`config.mk`:
```
export PLATFORM = asap7
export DESIGN_NAME = decode_stage
export DESIGN_NICKNAME = d
export VERILOG_FILES = /design/src/rtl/decode_stage.sv
export SDC_FILE = /design/constraint.sdc
export NUM_CORES = 1
export LEC_CHECK = 0
export BUFFER_PORTS_ARGS = -buffer_cell BUFx2_ASAP7_75t_R
export CORE_AREA = 1 1 17.3 19.1
export CORNER = WC
export DETAILED_ROUTE_END_ITERATION = 10
export DIE_AREA = 0 0 18.3 20.1
export PLACE_DENSITY = 0.72
export SLEW_MARGIN = 20
export SYNTH_ARGS = -nofsm -noshare
export SYNTH_HDL_FRONTEND = slang
export SYNTH_SLANG_ARGS = --single-unit
```
`constraint.sdc`:
```
# times in ps, capacitances in fF
create_clock -name clk -period 600 [get_ports clk]
set_input_delay 30 -clock clk [delete_from_list [all_inputs] [get_ports clk]]
set_output_delay 30 -clock clk [all_outputs]
set_load 1 [all_outputs]
```
`src/rtl/decode_stage.sv`:
```
// RV32I decode stage: field extraction, immediate build and illegal-encoding detection,
// registered behind a 2-entry skid buffer with valid/ready on both sides and flush.
module decode_stage #(
  parameter int XLEN = 32,
  parameter int PC_W = 32
) (
  input  logic            clk,
  input  logic            rst,
  input  logic            flush,
  input  logic            in_valid,
  output logic            in_ready,
  input  logic [31:0]     in_instr,
  input  logic [PC_W-1:0] in_pc,
  output logic            out_valid,
  input  logic            out_ready,
  output logic [PC_W-1:0] out_pc,
  output logic [6:0]      opcode,
  output logic [4:0]      rd,
  output logic [4:0]      rs1,
  output logic [4:0]      rs2,
  output logic [2:0]      fn3,
  output logic            fn7_5,
  output logic [XLEN-1:0] imm,
  output logic [2:0]      fmt,
  output logic            illegal
);

  localparam logic [2:0] FMT_R    = 3'd0;
  localparam logic [2:0] FMT_I    = 3'd1;
  localparam logic [2:0] FMT_S    = 3'd2;
  localparam logic [2:0] FMT_B    = 3'd3;
  localparam logic [2:0] FMT_U    = 3'd4;
  localparam logic [2:0] FMT_J    = 3'd5;
  localparam logic [2:0] FMT_NONE = 3'd7;

  typedef struct packed {
    logic [PC_W-1:0] pc;
    logic [6:0]      opcode;
    logic [4:0]      rd;
    logic [4:0]      rs1;
    logic [4:0]      rs2;
    logic [2:0]      fn3;
    logic            fn7_5;
    logic [XLEN-1:0] imm;
    logic [2:0]      fmt;
    logic            illegal;
  } entry_t;

  typedef enum logic [1:0] {EMPTY, ONE, TWO} state_t;

  state_t      state, state_nxt;
  entry_t      dec, out_q, skid_q;
  logic [2:0]  f;
  logic [31:0] imm32;
  logic        in_xfer, out_xfer;
  logic        ld_out_dec, ld_out_skid, ld_skid;
  logic        in_ready_q;

  // Every listed opcode ends in 2'b11, so a bad instr[1:0] falls through to NONE.
  always_comb begin
    f = FMT_NONE;
    case (in_instr[6:0])
      7'b0110011: f = (in_instr[31:25] == 7'b0000000 || in_instr[31:25] == 7'b0100000) ? FMT_R : FMT_NONE;
      7'b0010011,
      7'b0000011: f = FMT_I;
      7'b1100111: f = (in_instr[14:12] == 3'b000) ? FMT_I : FMT_NONE;
      7'b0100011: f = FMT_S;
      7'b1100011: f = FMT_B;
      7'b0110111,
      7'b0010111: f = FMT_U;
      7'b1101111: f = FMT_J;
      default:    f = FMT_NONE;
    endcase
  end

  always_comb begin
    imm32       = '0;
    dec         = '0;
    dec.pc      = in_pc;
    dec.opcode  = in_instr[6:0];
    dec.fmt     = f;
    dec.illegal = (f == FMT_NONE);
    case (f)
      FMT_R: begin
        dec.rd    = in_instr[11:7];
        dec.rs1   = in_instr[19:15];
        dec.rs2   = in_instr[24:20];
        dec.fn3   = in_instr[14:12];
        dec.fn7_5 = in_instr[30];
      end
      FMT_I: begin
        dec.rd    = in_instr[11:7];
        dec.rs1   = in_instr[19:15];
        dec.fn3   = in_instr[14:12];
        // slli/srli/srai carry the arithmetic-shift select in instr[30]
        dec.fn7_5 = (in_instr[6:0] == 7'b0010011 && in_instr[13:12] == 2'b01) ? in_instr[30] : 1'b0;
        imm32     = {{20{in_instr[31]}}, in_instr[31:20]};
      end
      FMT_S: begin
        dec.rs1 = in_instr[19:15];
        dec.rs2 = in_instr[24:20];
        dec.fn3 = in_instr[14:12];
        imm32   = {{20{in_instr[31]}}, in_instr[31:25], in_instr[11:7]};
      end
      FMT_B: begin
        dec.rs1 = in_instr[19:15];
        dec.rs2 = in_instr[24:20];
        dec.fn3 = in_instr[14:12];
        imm32   = {{19{in_instr[31]}}, in_instr[31], in_instr[7], in_instr[30:25], in_instr[11:8], 1'b0};
      end
      FMT_U: begin
        dec.rd = in_instr[11:7];
        imm32  = {in_instr[31:12], 12'b0};
      end
      FMT_J: begin
        dec.rd = in_instr[11:7];
        imm32  = {{11{in_instr[31]}}, in_instr[31], in_instr[19:12], in_instr[20], in_instr[30:21], 1'b0};
      end
      default: ;
    endcase
    dec.imm       = {XLEN{imm32[31]}};
    dec.imm[31:0] = imm32;
  end

  assign in_ready  = in_ready_q;
  assign out_valid = (state != EMPTY);
  assign in_xfer   = in_valid && in_ready_q;
  assign out_xfer  = out_valid && out_ready;

  always_comb begin
    state_nxt   = state;
    ld_out_dec  = 1'b0;
    ld_out_skid = 1'b0;
    ld_skid     = 1'b0;
    case (state)
      EMPTY: if (in_xfer) begin
        state_nxt  = ONE;
        ld_out_dec = 1'b1;
      end
      ONE: begin
        if (in_xfer && out_xfer) begin
          ld_out_dec = 1'b1;
        end else if (in_xfer) begin
          state_nxt = TWO;
          ld_skid   = 1'b1;
        end else if (out_xfer) begin
          state_nxt = EMPTY;
        end
      end
      TWO: if (out_xfer) begin
        state_nxt   = ONE;
        ld_out_skid = 1'b1;
      end
      default: state_nxt = EMPTY;
    endcase
    if (flush) begin
      state_nxt   = EMPTY;
      ld_out_dec  = 1'b0;
      ld_out_skid = 1'b0;
      ld_skid     = 1'b0;
    end
  end

  always_ff @(posedge clk) begin
    if (rst) begin
      state      <= EMPTY;
      in_ready_q <= 1'b1;
      out_q      <= '0;
      skid_q     <= '0;
    end else begin
      state      <= state_nxt;
      in_ready_q <= (state_nxt != TWO);
      if (ld_out_dec)       out_q <= dec;
      else if (ld_out_skid) out_q <= skid_q;
      if (ld_skid)          skid_q <= dec;
    end
  end

  assign out_pc  = out_q.pc;
  assign opcode  = out_q.opcode;
  assign rd      = out_q.rd;
  assign rs1     = out_q.rs1;
  assign rs2     = out_q.rs2;
  assign fn3     = out_q.fn3;
  assign fn7_5   = out_q.fn7_5;
  assign imm     = out_q.imm;
  assign fmt     = out_q.fmt;
  assign illegal = out_q.illegal;

endmodule
```
==> impl_metrics.sql, run 1 <==
INSERT INTO impl_metrics (metric_group, metric, value, unit) VALUES
('critical_path', 'critPathArrivalTime', '666', 'ps'),
('placed_design', 'routabilityCongestion', '0.5682', ''),
('synthesis', 'syn_area', '143.8', 'sq um'),
('synthesis', 'yosys.area_share.xor_xnor', '0', ''),
('detailed_routing', 'antenna_violating_nets_post_route', '0', ''),
('synthesis', 'synth-simple-area-share', '0.1807', ''),
('sta', 'finalHoldViolations', '0', ''),
('clock_network', 'clock_tree_from_tritoncts', 'built', ''),
('synthesis', 'post_synth_fa_ha_maj_area_fraction', '0', ''),
('critical_path', 'path_cells', 'INVx1, AND4x1, BUFx2, NAND2x1, OA211x2, AO21x1, BUFx2', ''),
('placed_design', 'dpl_hpwl', '2042', 'um'),
('die', 'placeableCoreArea', '289.6', 'sq um'),
('synthesis', 'postSynthAreaPerCell', '0.1210', 'sq um'),
('clock_network', 'clk_root_buffer_cell', 'BUFx4_ASAP7_75t_R', ''),
('detailed_routing', 'drt-total-wl', '3211', 'um'),
('synthesis', 'gate_count_of_the_mapped_netlist', '1188', ''),
('critical_path', 'critical_path.max_stage_delay', '117', 'ps'),
('critical_path', 'worst_r2r_startpoint', 'state[1]', ''),
('layout', 'fillers', '1434', ''),
('run_status', 'run_status', 'finished, final reports clean', ''),
('critical_path', 'worstPathMaxFanout', '17', ''),
('detailed_routing', 'vias', '11100', ''),
('layout', 'area_growth_syn_to_layout', '16.69', '%'),
('critical_path', 'crit_top_cell', 'BUFx2_ASAP7_75t_R', ''),
('die', 'design.die.area', '367.8', 'sq um'),
('synthesis', 'netlist.area_leader.share', '0.3874', ''),
('layout', 'layout-drive-gt1-share', '0.5007', ''),
('global_routing', 'first_global_vias', '10120', ''),
('synthesis', 'synth_cell_type_count', '36', ''),
('die', 'std_cell_rows', '66', ''),
('power', 'static-leakage-power', '2.379', 'uW'),
('global_routing', 'grt_util_all_layers', '0.1040', ''),
('layout', 'multi_input_comb_area', '65.68', 'sq um'),
('hold_path', 'worst_hold_startpoint', 'in_pc[16]', ''),
('clock_network', 'clock_latency', '128', 'ps'),
('detailed_routing', 'drt_iter0_drc', '264', ''),
('critical_path', 'cp-start-kind', 'register', ''),
('detailed_routing', 'routed_via_density', '7.196', ''),
('clock_network', 'postCtsSetupBuffers', '0', ''),
('hold_path', 'whs_endpoint', 'skid_q[78]', ''),
('power', 'p_per_area', '3844', 'nW/um^2'),
('critical_path', 'timing_worst_setup_path_type', 'reg2reg', ''),
('synthesis', 'postSynthNetCount', '1257', ''),
('die', 'dieHeight', '20.10', 'um'),
('sta', 'timing_worst_slew_pin_value', '244.7', 'ps'),
('sta', 'final.setup.tns', '0', 'ps'),
('sta', 'worst_clock_skew', '8.165', 'ps'),
('sta', 'setup_viol', '0', ''),
('power', 'vdd_ir_drop_max', '2819', 'uV'),
('critical_path', 'ff2ff_setup_slack', '57', 'ps'),
('sta', 'final.period_utilization', '0.9057', ''),
('detailed_routing', 'wire_per_inst', '2.082', 'um'),
('synthesis', 'yosysSeqAreaShare', '0.3874', ''),
('synthesis', 'yosys_warnings', '1', ''),
('clock_network', 'clock_tree.buffer_depth', '2', ''),
('critical_path', 'ff2ff_path_depth', '7', ''),
('hold_path', 'worst_hold_path_type', 'in2reg', ''),
('detailed_routing', 'drc', '0', ''),
('sta', 'fmax', '1840', 'MHz'),
('global_routing', 'grt_first_pass_wirelength', '5054', 'um'),
('critical_path', 'critPathCaptureType', 'register', ''),
('critical_path', 'worst_ep_required_time', '723', 'ps'),
('layout', 'sequential_cell_area', '55.70', 'sq um'),
('global_routing', 'grt_max_degree', '86', ''),
('clock_network', 'cts_htree_levels', '4', ''),
('sta', 'slew_viol_final', '0', ''),
('sta', 'rsz0062_at_grt', 'false', ''),
('synthesis', 'compound_gate_fraction_of_synth_area', '0.2762', ''),
('critical_path', 'crit_path_start', 'state[1]', ''),
('critical_path', 'critical-path-slowest-cell', 'AND4x1_ASAP7_75t_R', ''),
('synthesis', 'ys_ff_latch', '191', '');
[where the power goes]
| part | total (uW) | internal, uW | switching, uW |
|---|---|---|---|
| logic | 81.3 | 42.7 | 36.9 |
| clock network | 252 | 125 | 127 |
| registers | 312 | 307 | 4.36 |
[routing by layer]
layer  up-vias  GRT usage  wire, um  share of wire
M2        5931     0.2472      1229           0.38
M4         111    0.02855       325           0.10
M1        4336          -         -              -
M5           0    0.02585       106          0.033
M6           0          0         0              0
M3         719     0.2053      1550           0.48
M7           -          0         0              0
[cells in the mapped netlist]
master and n:
AO221x1_ASAP7_75t_R 5, BUFx2_ASAP7_75t_R 160, INVx6_ASAP7_75t_R 1, AND3x1_ASAP7_75t_R 24, AO31x2_ASAP7_75t_R 1, OR3x1_ASAP7_75t_R 28, NAND2x1_ASAP7_75t_R 94, AND4x1_ASAP7_75t_R 6
INVx1_ASAP7_75t_R 183, AND2x2_ASAP7_75t_R 65, BUFx3_ASAP7_75t_R 15, OR5x1_ASAP7_75t_R 4, OR2x2_ASAP7_75t_R 45, NOR3x1_ASAP7_75t_R 1, BUFx12f_ASAP7_75t_R 1, OA21x2_ASAP7_75t_R 31
AOI21x1_ASAP7_75t_R 3, BUFx6f_ASAP7_75t_R 7, AO211x2_ASAP7_75t_R 2, AOI211x1_ASAP7_75t_R 2, OA211x2_ASAP7_75t_R 144, OA221x2_ASAP7_75t_R 6, AO22x1_ASAP7_75t_R 4, OAI22x1_ASAP7_75t_R 5
AO33x2_ASAP7_75t_R 2, AO32x1_ASAP7_75t_R 18, OR4x1_ASAP7_75t_R 8, OR4x2_ASAP7_75t_R 1, OR5x2_ASAP7_75t_R 1, OAI21x1_ASAP7_75t_R 14, AO21x1_ASAP7_75t_R 86, OA33x2_ASAP7_75t_R 1
AOI221x1_ASAP7_75t_R 16, AND5x1_ASAP7_75t_R 5, DFFHQNx1_ASAP7_75t_R 191, NOR2x1_ASAP7_75t_R 8
[cells by family after synthesis]
group / count (synthesis)
simple gates: 290
compound gates: 340
buf+inv: 367
flops: 191
[layout by cell type, fill, tap and decap left out, types with 14 or more instances in the layout]
master / n
BUFx2_ASAP7_75t_R: 359
AO21x1_ASAP7_75t_R: 86
OA21x2_ASAP7_75t_R: 31
OAI21x1_ASAP7_75t_R: 14
INVx1_ASAP7_75t_R: 182
AND2x2_ASAP7_75t_R: 65
OR2x2_ASAP7_75t_R: 45
AOI221x1_ASAP7_75t_R: 16
NAND2x1_ASAP7_75t_R: 94
OA211x2_ASAP7_75t_R: 144
OR3x1_ASAP7_75t_R: 28
AND3x1_ASAP7_75t_R: 24
AO32x1_ASAP7_75t_R: 18
DFFHQNx1_ASAP7_75t_R: 191
BUFx10_ASAP7_75t_R: 17
[sequential cells by signal, indices dropped and copies added (netlist names)]
register,flops
skid_q,94
imm,32
fmt,3
opcode,7
state,2
fn3,3
in_ready,1
rs1,5
out_pc,32
rs2,5
rd,5
illegal,1
fn7_5,1
[metrics by stage]
step                  util  instances  hold WS (ps)  area (sq um)  total power [uW]
global placement    0.5090       1323         77.59         147.4             387.9
floorplan                -       1188         42.73         143.8             371.7
global route        0.5792       1542        0.3895         167.8             660.5
CTS                 0.5711       1510        0.1999         165.4             644.7
detailed placement  0.5090       1323         77.46         147.4             388.3
finish              0.5792       1542         3.907         167.8             644.9
[critical path: cells and delay by family, from the launching register on]
| family | cells | cell delay, ps |
|---|---|---|
| buffers and inverters | 3 | 180 |
| and+or+nand+nor | 2 | 141 |
| DFF | 1 | 114 |
| AOI/OAI and AO/OA | 2 | 97 |
[worst max-delay path by stage]
| stage | slack (ps) | depth (start not counted) | end |
|---|---|---|---|
| 2_1_floorplan | 127 | 9 | skid_q[31] |
| 3_3_place_gp | 96 | 7 | skid_q[4] |
| 3_5_place_dp | 91 | 5 | imm[19] |
| 4_1_cts | 64 | 7 | imm[6] |
| 5_1_grt | 38 | 7 | imm[7] |
| 6_report | 57 | 7 | imm[7] |
[area by class of cell]
class / instances / area share
Clock buffer: 19 / 0.02390
Tap cell: 132 / 0.02294
Inverter: 184 / 0.04867
Clock inverter: 13 / 0.01608
Sequential cell: 191 / 0.3320
Multi-Input combinational cell: 630 / 0.3915
Timing Repair Buffer: 373 / 0.1649
[repair_timing]
item                                    CTS  global route
hold buffers                            155            32
endpoints found under the setup margin    0             0
endpoints found under the hold margin   170            34
No activity file was read; power rests on OpenSTA's default activity.
==> inputs of run 2 (changes only) <==
- GPL_TIMING_DRIVEN: default -> 0
- TNS_END_PERCENT: default -> 1
==> run 2 against run 1 <==
Net effect: design area increased by 5.3%; die area unchanged; clock skew increased by 1.1 ps; total power increased by 2.4%; critical path depth increased by 2.
==> impl_metrics.sql, run 2 (synthesis results as in run 1) <==
INSERT INTO impl_metrics (metric_group, metric, value, unit) VALUES
('run_status', 'run_status', 'finished, final reports clean', ''),
('global_routing', 'grt_first_pass_wirelength', '5447', 'um'),
('sta', 'rsz0062_at_grt', 'false', ''),
('die', 'design.die.area', '367.8', 'sq um'),
('sta', 'setup_viol', '0', ''),
('placed_design', 'routabilityCongestion', '0.5854', ''),
('critical_path', 'worst_r2r_startpoint', 'state[1]', ''),
('detailed_routing', 'routedLengthm2', '1328', 'um'),
('clock_network', 'numClockSinks', '191', ''),
('clock_network', 'cts_made_buffers', '17', ''),
('sta', 'final.setup.tns', '0', 'ps'),
('critical_path', 'path_cells', 'BUFx2, INVx1, OR3x1, OR3x1, BUFx2, BUFx2, NAND2x1, OA211x2, BUFx2', ''),
('die', 'die_width', '18.30', 'um'),
('detailed_routing', 'routed_via_density', '7.118', ''),
('critical_path', 'cp-start-kind', 'register', ''),
('detailed_routing', 'antenna_violating_nets_post_route', '0', ''),
('critical_path', 'critical-path-slowest-cell', 'DFFHQNx1_ASAP7_75t_R', ''),
('critical_path', 'worstPathMaxFanout', '10', ''),
('layout', 'multi_input_comb_area', '65.68', 'sq um'),
('clock_network', 'cts_htree_levels', '4', ''),
('layout', 'layout_commonest_cell', 'BUFx2_ASAP7_75t_R', ''),
('clock_network', 'clock_tree.buffer_depth', '2', ''),
('clock_network', 'cts.clk_slew.worst_paths', '31', 'ps'),
('layout', 'finish.net_count', '1582', ''),
('clock_network', 'clock_tree_from_tritoncts', 'built', ''),
('die', 'ios', '165', ''),
('detailed_routing', 'drc', '0', ''),
('critical_path', 'worst_ep_required_time', '707', 'ps'),
('sta', 'worst_rel_slew_slack', '0.5356', ''),
('sta', 'fmax', '1831', 'MHz'),
('sta', 'slew_viol_final', '0', ''),
('layout', 'layout-drive-gt1-share', '0.5380', ''),
('hold_path', 'worst_hold_path_type', 'in2reg', ''),
('clock_network', 'postCtsSetupBuffers', '0', ''),
('hold_path', 'worst_hold_startpoint', 'in_instr[31]', ''),
('global_routing', 'grt_max_degree', '19', ''),
('clock_network', 'number_of_instances_resized_during_post_cts_repair', '0', ''),
('clock_network', 'post_cts_hold_fix_bufs', '132', ''),
('critical_path', 'timing_worst_setup_path_type', 'reg2reg', ''),
('sta', 'final.period_utilization', '0.9100', ''),
('clock_network', 'clk_root_buffer_cell', 'BUFx4_ASAP7_75t_R', ''),
('layout', 'area_growth_syn_to_layout', '22.89', '%'),
('global_routing', 'first_global_vias', '10540', ''),
('detailed_routing', 'wire_per_inst', '2.159', 'um'),
('global_routing', 'grt_util_all_layers', '0.1150', ''),
('sta', 'final.min_clock_period', '546.0', 'ps'),
('die', 'std_cell_rows', '66', ''),
('critical_path', 'critPathArrivalTime', '653', 'ps'),
('sta', 'timing_worst_slew_pin_value', '148.6', 'ps'),
('layout', 'mostFrequentLayoutCells', 'BUFx2_ASAP7_75t_R (466), DFFHQNx1_ASAP7_75t_R (191), INVx1_ASAP7_75t_R (183), OA211x2_ASAP7_75t_R (144), NAND2x1_ASAP7_75t_R (94)', ''),
('layout', 'sequential_cell_area', '55.70', 'sq um'),
('global_routing', 'grt-ovfl-total', '0', ''),
('detailed_routing', 'sum_of_m3_wire_segment_lengths_after_detailed_routing', '1727', 'um'),
('critical_path', 'crit_path_start', 'state[1]', ''),
('critical_path', 'crit_top_cell', 'BUFx2_ASAP7_75t_R', ''),
('job', 'max_cap_violations', '0', ''),
('detailed_routing', 'routed-wl-m4', '420', 'um'),
('clock_network', 'clock_latency', '131', 'ps'),
('layout', 'register_with_the_most_flip_flops', 'skid_q', ''),
('critical_path', 'critical_path.max_stage_delay', '75', 'ps'),
('layout', 'ant_cells', '0', ''),
('placed_design', 'portBuffers', '161', ''),
('die', 'initial_core_utilization', '0.4963', ''),
('power', 'p_per_area', '3738', 'nW/um^2'),
('die', 'dieHeight', '20.10', 'um'),
('detailed_routing', 'drt_iter0_drc', '256', ''),
('detailed_routing', 'vias', '11800', ''),
('power', 'vdd_ir_drop_max', '2061', 'uV'),
('detailed_routing', 'dr.pass1.iters', '6', ''),
('layout', 'fillers', '1547', ''),
('placed_design', 'dpl_hpwl', '2525', 'um'),
('critical_path', 'critPathCaptureType', 'register', ''),
('sta', 'final.hold.worst_slack', '4.525', 'ps'),
('sta', 'worst_clock_skew', '9.265', 'ps'),
('power', 'static-leakage-power', '2.661', 'uW'),
('detailed_routing', 'drt-total-wl', '3579', 'um'),
('layout', 'largest_reg_flops', '94', ''),
('sta', 'finalHoldViolations', '0', ''),
('die', 'placeableCoreArea', '289.6', 'sq um');
[run 2: changes by cell type in the layout (fill, tap and decap cells not counted), moves of 2 or more]
| cell | before | now |
|---|---|---|
| BUFx3_ASAP7_75t_R | 8 | 15 |
| CKINVDCx8_ASAP7_75t_R | 4 | 1 |
| BUFx4f_ASAP7_75t_R | 0 | 2 |
| BUFx2_ASAP7_75t_R | 359 | 466 |
| BUFx6f_ASAP7_75t_R | 3 | 7 |
| INVx5_ASAP7_75t_R | 5 | 0 |
| CKINVDCx6p67_ASAP7_75t_R | 0 | 3 |
| INVx6_ASAP7_75t_R | 3 | 7 |
| BUFx5_ASAP7_75t_R | 3 | 0 |
[run 2: path summary, 6_finish.rpt]
check,to,slack [ps],cells past startpoint
worst max-delay path,skid_q[28],54,9
worst max register to register,skid_q[28],54,9
worst min register to register,skid_q[36],81,1
worst min-delay path,imm[31],5,4
[run 2: cell type report]
class                   instances  area share
repair buffers                306      0.1263
flip-flops and latches        191      0.3153
inverters                     184     0.04597
well taps                     132     0.02179
clock buffers                  22     0.02649
clock inverters                10     0.01172
multi-input cells             630      0.3718
plain buffers                 183     0.08071
[run 2: per-layer routing]
metal,part of all wire,GRT usage,vias up
M3,0.48,0.2299,857
M1,-,-,4568
M7,0,0,-
M2,0.37,0.2746,6268
M5,0.028,0.02781,0
M4,0.12,0.02719,109
M6,0,0,0
[run 2: worst max-delay path, delay by kind of cell, from the launching register on]
family	cells	cell delay [ps]
buf+inv	5	238
simple gates	3	162
flops	1	75
compound gates	1	42
[run 2: per-stage QoR]
stage / setup WS [ps] / util / cells / total power [uW] / cell area (sq um)
2_1_floorplan: 126.8 / - / 1188 / 371.7 / 143.8
3_3_place_gp: 62.42 / 0.5501 / 1481 / 394.7 / 159.3
3_5_place_dp: 64.79 / 0.5501 / 1481 / 394.9 / 159.3
4_1_cts: 60.47 / 0.6067 / 1645 / 659.3 / 175.7
5_1_grt: 41.66 / 0.6099 / 1658 / 673.7 / 176.7
6_report: 53.99 / 0.6099 / 1658 / 660.4 / 176.7
[run 2: power breakdown]
part           switching (uW)  leakage (uW)  internal (uW)
registers                4.13         0.491            307
clock network             124         0.120            139
logic                    38.9          2.05           44.4
==> inputs of run 3 (changes only) <==
- ABC_AREA: default -> 1
- CORE_AREA: 1 1 17.3 19.1 -> 1 1 17.1 18.9
- DIE_AREA: 0 0 18.3 20.1 -> 0 0 18.1 19.9
==> run 3 against run 2 <==
Net effect: combinational power grew 12%; sequential share of layout area about the same; worst setup slack got worse by 6.5 ps; non-clock buffer count shrank 41; clock power shrank 2%.
==> impl_metrics.sql, run 3 <==
INSERT INTO impl_metrics (metric_group, metric, value, unit) VALUES
('run_status', 'run_status', 'finished, final reports clean', ''),
('synthesis', 'synthMostInstantiatedCell', 'DFFHQNx1_ASAP7_75t_R', ''),
('synthesis', 'synth_area_leader_cell', 'DFFHQNx1_ASAP7_75t_R', ''),
('detailed_routing', 'routedLengthm2', '1260', 'um'),
('job', 'max_cap_violations', '0', ''),
('synthesis', 'top_reg_cell_synth', 'DFFHQNx1_ASAP7_75t_R', ''),
('clock_network', 'postCtsSetupBuffers', '0', ''),
('synthesis', 'postSynthNetCount', '1189', ''),
('die', 'ios', '165', ''),
('sta', 'timing_worst_slew_pin_value', '158.9', 'ps'),
('critical_path', 'worstPathMaxFanout', '10', ''),
('detailed_routing', 'wire_per_inst', '2.031', 'um'),
('clock_network', 'cts.clk_slew.worst_paths', '29', 'ps'),
('synthesis', 'yosysSeqAreaShare', '0.3959', ''),
('layout', 'area_growth_syn_to_layout', '25.49', '%'),
('global_routing', 'grt_first_pass_wirelength', '5183', 'um'),
('layout', 'largest_reg_flops', '94', ''),
('sta', 'setup_viol', '0', ''),
('die', 'initial_core_utilization', '0.4922', ''),
('die', 'die_width', '18.10', 'um'),
('detailed_routing', 'routed-wl-m4', '324', 'um'),
('detailed_routing', 'vias', '11100', ''),
('layout', 'finish.net_count', '1557', ''),
('die', 'placeableCoreArea', '285.8', 'sq um'),
('clock_network', 'clock_tree.buffer_depth', '2', ''),
('global_routing', 'first_global_vias', '10520', ''),
('power', 'vdd_ir_drop_max', '2022', 'uV'),
('critical_path', 'path_cells', 'INVx1, NAND2x1, OR3x1, BUFx2, INVx1, NOR2x1, BUFx2, BUFx2, AO21x1, AOI21x1', ''),
('synthesis', 'yosys_warnings', '1', ''),
('critical_path', 'timing_worst_setup_path_type', 'reg2reg', ''),
('global_routing', 'grt-ovfl-total', '0', ''),
('layout', 'ant_cells', '0', ''),
('clock_network', 'clk_root_buffer_cell', 'BUFx4_ASAP7_75t_R', ''),
('layout', 'mostFrequentLayoutCells', 'BUFx2_ASAP7_75t_R (435), DFFHQNx1_ASAP7_75t_R (191), INVx1_ASAP7_75t_R (185), AO21x1_ASAP7_75t_R (129), OA21x2_ASAP7_75t_R (115)', ''),
('synthesis', 'yosys.area_share.xor_xnor', '0', ''),
('critical_path', 'critical_path.max_stage_delay', '92', 'ps'),
('sta', 'final.setup.tns', '0', 'ps'),
('die', 'dieHeight', '19.90', 'um'),
('clock_network', 'clock_tree_from_tritoncts', 'built', ''),
('placed_design', 'numPlacedInstances', '1413', ''),
('clock_network', 'clock_latency', '128', 'ps'),
('clock_network', 'cts_made_buffers', '17', ''),
('detailed_routing', 'routed_via_density', '6.799', ''),
('die', 'std_cell_rows', '66', ''),
('synthesis', 'syn_area', '140.7', 'sq um'),
('clock_network', 'numClockSinks', '191', ''),
('synthesis', 'compound_gate_fraction_of_synth_area', '0.3406', ''),
('clock_network', 'cts_htree_levels', '4', ''),
('global_routing', 'grt_max_degree', '19', ''),
('sta', 'worst_rel_slew_slack', '0.5035', ''),
('synthesis', 'yosys-top-cells-count', 'DFFHQNx1_ASAP7_75t_R (191), INVx1_ASAP7_75t_R (185), AO21x1_ASAP7_75t_R (129)', ''),
('synthesis', 'synth-simple-area-share', '0.1465', ''),
('placed_design', 'routabilityCongestion', '0.5539', ''),
('synthesis', 'synth.top_cells.by_area', 'DFFHQNx1_ASAP7_75t_R (40%), OA21x2_ASAP7_75t_R (8.3%), AO21x1_ASAP7_75t_R (8.0%), AOI21x1_ASAP7_75t_R (6.6%), INVx1_ASAP7_75t_R (5.8%)', ''),
('power', 'p_per_area', '3767', 'nW/um^2'),
('synthesis', 'post_synth_fa_ha_maj_area_fraction', '0', ''),
('synthesis', 'synth_cell_type_count', '37', ''),
('sta', 'finalHoldViolations', '0', ''),
('placed_design', 'dpl_hpwl', '2358', 'um'),
('layout', 'register_with_the_most_flip_flops', 'skid_q', ''),
('sta', 'final.min_clock_period', '552.5', 'ps'),
('critical_path', 'critPathCaptureType', 'register', ''),
('detailed_routing', 'dr.pass1.iters', '4', ''),
('synthesis', 'synth_comb_area_leader', 'compound AO/OA/AOI/OAI gates', ''),
('synthesis', 'gate_count_of_the_mapped_netlist', '1120', ''),
('synthesis', 'ys_ff_latch', '191', ''),
('critical_path', 'cp-start-kind', 'register', ''),
('layout', 'fillers', '1530', ''),
('synthesis', 'synthArstFlopShare', '0', ''),
('detailed_routing', 'sum_of_m3_wire_segment_lengths_after_detailed_routing', '1630', 'um'),
('layout', 'layout_commonest_cell', 'BUFx2_ASAP7_75t_R', ''),
('detailed_routing', 'drt-total-wl', '3316', 'um'),
('critical_path', 'critPathArrivalTime', '657', 'ps'),
('placed_design', 'portBuffers', '161', ''),
('sta', 'worst_clock_skew', '7.573', 'ps'),
('critical_path', 'critical-path-slowest-cell', 'DFFHQNx1_ASAP7_75t_R', ''),
('sta', 'fmax', '1810', 'MHz'),
('die', 'design.die.area', '360.2', 'sq um'),
('power', 'static-leakage-power', '2.424', 'uW'),
('detailed_routing', 'routed.top_layer', 'M5', ''),
('synthesis', 'postSynthAreaPerCell', '0.1256', 'sq um'),
('hold_path', 'worst_hold_path_type', 'in2reg', ''),
('detailed_routing', 'drc', '0', ''),
('layout', 'layout-drive-gt1-share', '0.4697', ''),
('layout', 'stdcell_count', '1633', ''),
('sta', 'rsz0062_at_grt', 'false', ''),
('detailed_routing', 'drt_iter0_drc', '155', ''),
('detailed_routing', 'antenna_violating_nets_post_route', '0', ''),
('synthesis', 'netlist.area_leader.share', '0.3959', ''),
('global_routing', 'grt_util_all_layers', '0.1127', ''),
('sta', 'final.period_utilization', '0.9209', ''),
('power', 'report.power.total', '665.0', 'uW'),
('critical_path', 'worst_ep_required_time', '704', 'ps'),
('critical_path', 'crit_top_cell', 'BUFx2_ASAP7_75t_R', ''),
('sta', 'slew_viol_final', '0', '');
## run 3: changes by cell type in the layout (fill, tap and decap cells not counted), sizes merged, moves of 26 or more
cell   previous run  this run
AO21             86       129
AO22              4        39
AOI21             3        80
BUF             511       468
NAND2            94        36
NOR2              8        59
OA21             31       115
OA211           144        19
OAI21            14        40
OR2              45         0
OR3              28         1
## run 3: logic make-up (layout without fill, tap and decap cells)
family                 after synthesis  count (layout)
AO/OA/AOI/OAI                      445             445
buffers and inverters              290             671
AND/OR/NAND/NOR                    194             194
flip-flops                         191             191
## run 3: repair_timing
item                      in CTS  in global routing
hold endpoints to repair     170                 11
hold buffers                 181                  7
resized for setup              0                  0
## run 3: final cells by class
type                       instances  area (sq um)  share of cell area
timing repair buffer             349         25.44              0.1441
clock inverter                    12         2.114             0.01198
tap                              132         3.849             0.02181
buffer                            99         7.932             0.04493
sequential                       191         55.70              0.3155
multi-input combinational        639         68.51              0.3881
inverter                         191         8.529             0.04832
clock buffer                      20         4.447             0.02519
## run 3: power by group
group	total [uW]	switching [uW]	internal (uW)
clock network	257	122	135
registers	313	3.32	309
logic	95.5	46.9	46.8
## run 3: critical path: cells and delay by family (launching register included)
kind / cells / cell delay [ps]
buffers and inverters: 5 / 261
AND/OR/NAND/NOR: 3 / 106
AO/OA/AOI/OAI: 2 / 66
flip-flops: 1 / 92
## run 3: worst paths after layout
| path | startpoint | to | slack [ps] | cells past startpoint |
|---|---|---|---|---|
| setup / recovery | state[1] | imm[0] | 47 | 10 |
| hold / removal | in_instr[23] | imm[3] | 7 | 6 |
| setup reg to reg | state[1] | imm[0] | 47 | 10 |
| hold reg to reg | skid_q[0] | skid_q[0] | 93 | 1 |
## run 3: through the flow
step                      utilization  area (sq um)  hold slack [ps]  worst slack, ps
after global placement         0.5467         156.3            73.96            57.84
final                          0.6176         176.5            6.537            47.48
after CTS                      0.6159         176.0          0.04255            50.27
after detailed placement       0.5467         156.3            74.41            54.03
after floorplan                     -         140.7            46.70            123.7
after global routing           0.6176         176.5           0.3766            27.85
## run 3: per-layer routing
| layer | vias up | GRT usage |
|---|---|---|
| M7 | - | 0 |
| M6 | 0 | 0 |
| M5 | 0 | 0.02786 |
| M4 | 103 | 0.02675 |
| M3 | 658 | 0.2350 |
| M2 | 5957 | 0.2565 |
| M1 | 4384 | - |
